## src/rtl/cp0_pkg.sv

```systemverilog
// CP0 register numbers and bit positions shared by the interrupt controller files.
// No logic, no latency; constants only.
// No flow control.
package cp0_pkg;

   typedef logic [4:0] cp0_sel_t;

   localparam cp0_sel_t CP0_SEL_SR    = 5'd12;
   localparam cp0_sel_t CP0_SEL_CAUSE = 5'd13;
   localparam cp0_sel_t CP0_SEL_EPC   = 5'd14;
   localparam cp0_sel_t CP0_SEL_PRID  = 5'd15;
   localparam cp0_sel_t CP0_SEL_EDGE  = 5'd16;

   localparam int SR_IE   = 0;
   localparam int SR_EXL  = 1;
   localparam int IM_BASE = 10;

   localparam logic [4:0] EXC_INT = 5'd0;

endpackage

```

## src/rtl/cp0_int_line.sv

```systemverilog
// One interrupt line: optional 2-flop synchroniser (CP0_INT_SYNC_EN), edge detect, sticky IP.
// IP follows the sampled line 1 edge later (3 edges with the synchroniser).
// No backpressure; W1C clear loses to a coincident new edge.
module cp0_int_line (
   input  logic clk,
   input  logic rst,
   input  logic hwint,
   input  logic edge_mode,
   input  logic w1c,
   output logic ip
);

   logic s;
   logic s_q;

`ifdef CP0_INT_SYNC_EN
   logic [1:0] sync;

   always_ff @(posedge clk or negedge rst) begin
      if (!rst) sync <= 2'b00;
      else      sync <= {sync[0], hwint};
   end

   assign s = sync[1];
`else
   assign s = hwint;
`endif

   always_ff @(posedge clk or negedge rst) begin
      if (!rst) begin
         s_q <= 1'b0;
         ip  <= 1'b0;
      end else begin
         s_q <= s;
         // set term is OR'd last so a new edge survives a same-cycle clear
         if (edge_mode) ip <= (ip & ~w1c) | (s & ~s_q);
         else           ip <= s;
      end
   end

endmodule

```

## src/rtl/cp0_intc.sv

```systemverilog
// CP0 with SR/Cause/EPC/PrID/EdgeMode, per-line interrupt capture and fixed-priority IntId.
// IntReq rises 1 edge after a line is sampled high (3 with CP0_INT_SYNC_EN); DOut is combinational.
// No backpressure; EXLSet beats EXLClr and same-cycle writes to EPC or SR.EXL.
module cp0_intc
   import cp0_pkg::*;
#(
   parameter int          INT_CNT = 6,
   parameter logic [31:0] PRID    = 32'h0000_4D50
) (
   input  logic                         clk,
   input  logic                         rst,
   input  logic [29:0]                  PC,
   input  logic [31:0]                  Din,
   input  logic [4:0]                   Sel,
   input  logic                         Wen,
   input  logic                         EXLSet,
   input  logic                         EXLClr,
   input  logic [INT_CNT:1]             HWInt,
   output logic                         IntReq,
   output logic [$clog2(INT_CNT+1)-1:0] IntId,
   output logic [29:0]                  EPC,
   output logic [31:0]                  DOut
);

   localparam int IDW = $clog2(INT_CNT+1);

   logic               ie;
   logic               exl;
   logic [INT_CNT:1]   im;
   logic [INT_CNT:1]   edge_mode;
   logic [INT_CNT:1]   ip;
   logic [INT_CNT:1]   w1c;
   logic [INT_CNT:1]   elig;
   logic               sr_wr, cause_wr, epc_wr, edge_wr;

   assign sr_wr    = Wen && (Sel == CP0_SEL_SR);
   assign cause_wr = Wen && (Sel == CP0_SEL_CAUSE);
   assign epc_wr   = Wen && (Sel == CP0_SEL_EPC);
   assign edge_wr  = Wen && (Sel == CP0_SEL_EDGE);

   always_ff @(posedge clk or negedge rst) begin
      if (!rst) begin
         ie        <= 1'b0;
         exl       <= 1'b0;
         im        <= '0;
         edge_mode <= '0;
         EPC       <= '0;
      end else begin
         if (sr_wr) begin
            ie <= Din[SR_IE];
            im <= Din[IM_BASE +: INT_CNT];
         end
         if (EXLSet)      exl <= 1'b1;
         else if (sr_wr)  exl <= Din[SR_EXL];
         else if (EXLClr) exl <= 1'b0;
         if (EXLSet)      EPC <= PC;
         else if (epc_wr) EPC <= Din[31:2];
         if (edge_wr) edge_mode <= Din[INT_CNT-1:0];
      end
   end

   assign w1c = {INT_CNT{cause_wr}} & Din[IM_BASE +: INT_CNT];

   for (genvar gi = 1; gi <= INT_CNT; gi++) begin : g_line
      cp0_int_line u_line (
         .clk       (clk),
         .rst       (rst),
         .hwint     (HWInt[gi]),
         .edge_mode (edge_mode[gi]),
         .w1c       (w1c[gi]),
         .ip        (ip[gi])
      );
   end

   assign elig   = ip & im;
   assign IntReq = (|elig) & ie & ~exl;

   // scan downwards so the lowest-numbered eligible line wins
   always_comb begin
      IntId = '0;
      for (int i = INT_CNT; i >= 1; i--) begin
         if (elig[i]) IntId = IDW'(i);
      end
   end

   always_comb begin
      DOut = '0;
      case (Sel)
         CP0_SEL_SR: begin
            DOut[SR_IE]               = ie;
            DOut[SR_EXL]              = exl;
            DOut[IM_BASE +: INT_CNT]  = im;
         end
         CP0_SEL_CAUSE: begin
            DOut[IM_BASE +: INT_CNT]  = ip;
            DOut[6:2]                 = EXC_INT;
         end
         CP0_SEL_EPC:  DOut = {EPC, 2'b00};
         CP0_SEL_PRID: DOut = PRID;
         CP0_SEL_EDGE: DOut[INT_CNT-1:0] = edge_mode;
         default:      DOut = '0;
      endcase
   end

endmodule
```

## config.mk

```make
export PLATFORM = asap7
export DESIGN_NAME = cp0_intc
export DESIGN_NICKNAME = d
export VERILOG_FILES = /design/src/rtl/cp0_pkg.sv /design/src/rtl/cp0_int_line.sv /design/src/rtl/cp0_intc.sv
export SDC_FILE = /design/constraint.sdc
export NUM_CORES = 1
export LEC_CHECK = 0
export CORE_UTILIZATION = 38
export CORNER = BC
export CTS_CLUSTER_DIAMETER = 15
export DETAILED_ROUTE_END_ITERATION = 6
export DONT_BUFFER_PORTS = 1
export GPL_TIMING_DRIVEN = 0
export PLACE_DENSITY = 0.63
export SLEW_MARGIN = 20
export SYNTH_ARGS = -nofsm -noshare
export SYNTH_HDL_FRONTEND = slang
export SYNTH_SLANG_ARGS = --single-unit
```

## constraint.sdc

```tcl
# times in ps, capacitances in fF
create_clock -name clk -period 370 [get_ports clk]
set_input_delay 92.5 -clock clk [delete_from_list [all_inputs] [get_ports clk]]
set_output_delay 92.5 -clock clk [all_outputs]
set_load 0.5 [all_outputs]
```

==> flow_summary_export.csv, run 1 <==
group,metric,value,unit
global_route,busiest_layer,"M2",
yosys,ys_seq_elements,56,
global_route,use_m2,18.6,%
layout,final_nets,483,
global_route,grt_max_degree,57,
floorplan,die_h,13.1,µm
sta,clock.fmax,3430,MHz
critical_path,crit_path_cell_trace,"BUFx6f > OR4x1 > OR2x2 > BUFx2 > INVx1 > AO21x1",
detailed_routing,drc,0,
sta,post-route-min-period,292,ps
layout,diodes,0,
run,cap_violations,0,
critical_path,worstReg2RegEnd,"EPC[2]",
placed_design,place_hpwl,980,µm
layout,layout-drive-gt1-share,27.3,%
detailed_routing,vias,3602,
critical_path,critPathCaptureType,"output pin",
critical_path,critPathLaunchType,"input pin",
sta,max_slew_margin,79.7,%
yosys,ys_types,29,
placed_design,gp_congestion,0.556,
critical_path,regToRegSetupSlack,258,ps
clock_tree,cts_buffers,5,
detailed_routing,drt-total-wl,1270,µm
critical_path,worstPathRequired,278,ps
yosys,syn-cell-area,47.2,µm²
status,status,"finished clean",
global_route,grt_pass1_wl,1880,µm
layout,final_common_cell,"OR3x1",
detailed_routing,drtIter0Drc,78,
global_route,gr-total-overflow,0,
clock_tree,root_buffer,"BUFx4",
clock_tree,postCtsSetupBuffers,0,
yosys,synthArstFlopShare,100,%
yosys,yosysSeqAreaShare,44.9,%
floorplan,coreArea,120,µm²
critical_path,path_max_fanout,6,
placed_design,io_buffers,0,
yosys,syn_area_per_cell,0.138,µm²
clock_tree,hold_buffers,0,
worst_hold_path,hp-class,"in -> async",
global_route,grt_pass1_vias,3363,
yosys,syn_inst,343,
sta,fin_skew,2.07,ps
sta,finalSetupViolations,0,
clock_tree,cts_num_sinks,56,
clock_tree,clk_pin_slew,23,ps
power_and_ir_drop,power.leakage,0.0263,µW
sta,slew_violations,0,
floorplan,die_area,173,µm²
clock_tree,clk_path_buf_depth,2,
yosys,yosysWarnings,1,
critical_path,critPathKind,"in -> out",
sta,hold_viol,0,
sta,worst_pin_slew,65.0,ps
detailed_routing,viasPerCell,7.41,
critical_path,reg2reg_depth,4,
placed_design,dp_slack,79.0,ps
clock_tree,ctsResizeCount,0,
layout,area_growth,12.5,%
yosys,synth_top_cell_by_area,"DFFASRHQNx1",
global_route,grt_use_m3,14.5,%
floorplan,placementRows,40,
critical_path,cpLargestDelayFamily,"buffers and inverters",
sta,finalCritPeriodShare,78.9,%
detailed_routing,ant_nets,0,
detailed_routing,dr.pass1.iters,4,
clock_tree,clk_latency,45,ps
power_and_ir_drop,ir_worst_vdd,4.18,mV
critical_path,crit_arrival,199,ps
critical_path,max_stage_delay,26,ps
sta,hold_slack,26.4,ps
clock_tree,htree_levels,2,
floorplan,ios,144,
critical_path,crit_buf_inv,3,
yosys,netlist.area_leader.share,44.9,%
sta,rsz0062_at_grt,"false",
layout,final_cell_mix,"OR3x1 (60), DFFASRHQNx1 (56), TIEHIx1 (56), INVx1 (41), OA211x2 (37)",
floorplan,start_util,39.5,%
detailed_routing,detail_route.wl_per_cell,2.60,µm
global_route,track_usage,8.70,%
clock_tree,cts_tree,"done",
power_and_ir_drop,p_per_area,10300,nW/µm²
critical_path,reg2reg_from,"EPC[2]",
global_route,use_m4,5.33,%
yosys,synthFlopType,"DFFASRHQNx1",
floorplan,die_w,13.1,µm
critical_path,cpMaxStageDelayCell,"OR4x1",
layout,utilization,44.4,%
yosys,ys_top_cells_by_area,"DFFASRHQNx1 (45%), OR3x1 (11%), OA211x2 (9.1%)",
sta,setup_slack,78.1,ps
sta,setup_tns,0,ps
[Yosys cell counts, types with 3 or more instances]
cell type    count
NAND2x1         25
BUFx3            4
OA211x2         37
OAI21x1          4
AND2x2           9
INVx1           41
AND3x1          18
OA21x2          17
BUFx2           19
DFFASRHQNx1     56
AOI211x1         4
OR2x2            9
AO21x1          13
OAI22x1          8
OR3x1           60
BUFx6f           3
[cells by family after synthesis]
| kind of cell | after synthesis | synth area share, % |
|---|---|---|
| compound gates | 88 | 21.5 |
| buf+inv | 68 | 8.52 |
| flops | 56 | 44.9 |
| other cells | 1 | 0.0926 |
| simple gates | 130 | 24.9 |
[metal layers]
layer,wire length (µm),share of wire [%],vias up
M7,0,0,-
M6,0,0,0
M5,121,9.6,0
M4,194,15,85
M3,516,41,334
M2,434,34,1922
M1,-,-,1261
[per-stage QoR]
stage	instance area [µm²]	cells	power, µW
6_report	53.1	486	545
5_1_grt	53.1	486	563
4_1_cts	53.1	486	548
3_5_place_dp	52.0	478	398
3_3_place_gp	52.0	478	396
2_1_floorplan	49.6	398	381
[state kept, by name (all words and copies together), names as in the netlist]
name / flops
im: 6
ie: 1
g_line.u_line.ip: 6
edge_mode: 6
EPC: 30
g_line.u_line.s_q: 6
exl: 1
[area by class of cell]
class,instances,area [µm²]
clock buffer,8,1.15
tap,80,2.33
buffer,26,2.17
tie,56,2.45
fill,642,66.4
inverter,42,1.85
sequential,56,21.2
multi-input combinational,218,21.9
[worst max path at each step]
stage,startpoint,endpoint,slack (ps),depth (start not counted)
floorplan,Sel[0],DOut[4],89,6
global placement,Sel[0],DOut[4],80,6
detailed placement,Sel[0],DOut[4],79,6
CTS,Sel[0],DOut[4],79,6
global route,Sel[0],DOut[4],76,6
finish,Sel[0],DOut[4],78,6
[power breakdown]
group | total (µW) | switching, µW | internal, µW
combinational | 127 | 60.7 | 65.9
sequential | 265 | 30.0 | 235
clock | 154 | 72.6 | 81.3
No activity file was read; power rests on OpenSTA's default activity.
==> run 2: changes to the inputs <==
--- a/config.mk
+++ b/config.mk
@@ -11,7 +11,7 @@
 export DETAILED_ROUTE_END_ITERATION = 6
 export DONT_BUFFER_PORTS = 1
 export GPL_TIMING_DRIVEN = 0
-export PLACE_DENSITY = 0.63
+export PLACE_DENSITY = 0.65
 export SLEW_MARGIN = 20
 export SYNTH_ARGS = -nofsm -noshare
 export SYNTH_HDL_FRONTEND = slang
==> constraint.sdc (replaced) <==
# times in ps, capacitances in fF
create_clock -name clk -period 260 [get_ports clk]
set_input_delay 65 -clock clk [delete_from_list [all_inputs] [get_ports clk]]
set_output_delay 65 -clock clk [all_outputs]
set_load 0.5 [all_outputs]
==> run 2 against run 1 <==
Net effect:
- clock power grew 22%
- count of clock-buffer cells in the layout shrank 2
- setup slack lost 54 ps
- worst hold slack lost 22 ps
- wire length grew 2.4%
- total power grew 38%
- sequential share of layout area is essentially flat
- final cell count grew 0.62%
- flip-flop and latch count is the same
- cell area is essentially flat
- core utilization is essentially flat
- register-to-register slack lost 110 ps
- critical path type unchanged
- largest power group unchanged
==> flow_summary_export.csv, run 2 (same netlist as run 1, synthesis figures left out) <==
group,metric,value,unit
power_and_ir_drop,ir_worst_vdd,7.97,mV
power_and_ir_drop,p_per_area,14200,nW/µm²
sta,slew_violations,0,
critical_path,path_max_fanout,6,
layout,final_cell_mix,"OR3x1 (60), DFFASRHQNx1 (56), TIEHIx1 (56), INVx1 (41), OA211x2 (37)",
critical_path,critPathCaptureType,"output pin",
detailed_routing,wl_m2,451,µm
sta,finalSetupViolations,0,
critical_path,crit_buf_inv,3,
sta,clock.fmax,4230,MHz
clock_tree,root_buffer,"BUFx4",
sta,rsz0062_at_grt,"false",
layout,final_common_cell,"OR3x1",
sta,setup_tns,0,ps
sta,finalCritPeriodShare,90.8,%
layout,largest_register,"EPC",
clock_tree,htree_levels,2,
clock_tree,clk_path_buf_depth,2,
clock_tree,cts_buffers,5,
layout,area_growth,12.4,%
clock_tree,cts_tree,"done",
floorplan,placementRows,40,
detailed_routing,drc,0,
detailed_routing,detail_route.wl_per_cell,2.65,µm
critical_path,worstPathRequired,195,ps
layout,diodes,0,
floorplan,coreArea,120,µm²
sta,worst_pin_slew,69.2,ps
detailed_routing,vias,3625,
layout,final_nets,486,
sta,post-route-min-period,236,ps
sta,fin_skew,2.53,ps
sta,hold_viol,0,
critical_path,cpLargestDelayFamily,"buffers and inverters",
sta,hold_slack,4.76,ps
detailed_routing,drt-total-wl,1300,µm
detailed_routing,wl_m3,540,µm
critical_path,cpMaxStageDelayCell,"OR4x1",
status,status,"finished clean",
floorplan,start_util,39.5,%
run,cap_violations,0,
clock_tree,ctsResizeCount,0,
worst_hold_path,hp-class,"in -> reg",
placed_design,gp_congestion,0.561,
global_route,grt_pass1_vias,3351,
detailed_routing,ant_nets,0,
layout,largest_register_ffs,30,
detailed_routing,drtIter0Drc,90,
global_route,grt_pass1_wl,1890,µm
global_route,grt_max_degree,20,
layout,layout-drive-gt1-share,27.9,%
critical_path,critPathLaunchType,"input pin",
clock_tree,cts_num_sinks,56,
critical_path,critPathKind,"in -> out",
sta,max_slew_margin,78.4,%
detailed_routing,dr.pass1.iters,4,
critical_path,crit_arrival,171,ps
detailed_routing,wl_m4,178,µm
critical_path,crit_path_cell_trace,"BUFx6f > OR4x1 > OR2x2 > BUFx2 > INVx1 > AO21x1",
critical_path,max_stage_delay,26,ps
power_and_ir_drop,power.leakage,0.0261,µW
floorplan,die_h,13.1,µm
global_route,track_usage,8.80,%
floorplan,ios,144,
clock_tree,postCtsSetupBuffers,0,
clock_tree,hold_buffers,3,
clock_tree,clk_pin_slew,23,ps
detailed_routing,viasPerCell,7.41,
floorplan,die_w,13.1,µm
clock_tree,clk_latency,46,ps
placed_design,io_buffers,0,
global_route,gr-total-overflow,0,
floorplan,die_area,173,µm²
placed_design,place_hpwl,993,µm
-- run 2: where the power goes --
group | switching [µW] | leakage [µW] | internal [µW]
Clock | 111 | 0.000723 | 77.3
Combinational | 92.9 | 0.0185 | 94.6
Sequential | 43.3 | 0.00688 | 334
-- run 2: per-layer routing --
| metal | vias to the layer above | track usage (%) |
|---|---|---|
| M2 | 1948 | 18.3 |
| M6 | 0 | 0 |
| M5 | 2 | 4.87 |
| M3 | 308 | 15.3 |
| M7 | - | 0 |
| M4 | 100 | 5.47 |
| M1 | 1267 | - |
-- run 2: final cells by class --
| cell class | instances | area, µm² |
|---|---|---|
| Tap cell | 80 | 2.33 |
| Sequential cell | 56 | 21.2 |
| Clock buffer | 6 | 0.744 |
| Timing Repair Buffer | 3 | 0.219 |
| Fill cell | 632 | 66.5 |
| Tie cell | 56 | 2.45 |
| Multi-Input combinational cell | 218 | 21.9 |
| Buffer | 26 | 2.17 |
| Inverter | 42 | 1.85 |
| Clock inverter | 2 | 0.160 |
-- run 2: worst paths after layout --
| path | start | end | slack, ps | depth (start not counted) |
|---|---|---|---|---|
| max | Sel[0] | DOut[4] | 24 | 6 |
| min | HWInt[6] | g_line[6].u_line.s_q | 5 | 0 |
| max reg2reg | EPC[2] | EPC[2] | 149 | 4 |
| min reg2reg | edge_mode[5] | edge_mode[5] | 52 | 2 |
| max in group asynchronous | rst | EPC[12] | 219 | 1 |
| min in group asynchronous | rst | g_line[3].u_line.s_q | 23 | 1 |
-- run 2: per-stage QoR --
stage / util [%] / setup WS, ps / cell area, µm² / power, µW / instances
2_1_floorplan: - / 33.6 / 49.6 / 542 / 398
3_3_place_gp: 43.5 / 25.1 / 52.0 / 564 / 478
3_5_place_dp: 43.5 / 24.0 / 52.0 / 566 / 478
4_1_cts: 44.4 / 24.1 / 53.1 / 756 / 489
5_1_grt: 44.4 / 19.2 / 53.1 / 778 / 489
6_report: 44.4 / 23.9 / 53.1 / 753 / 489
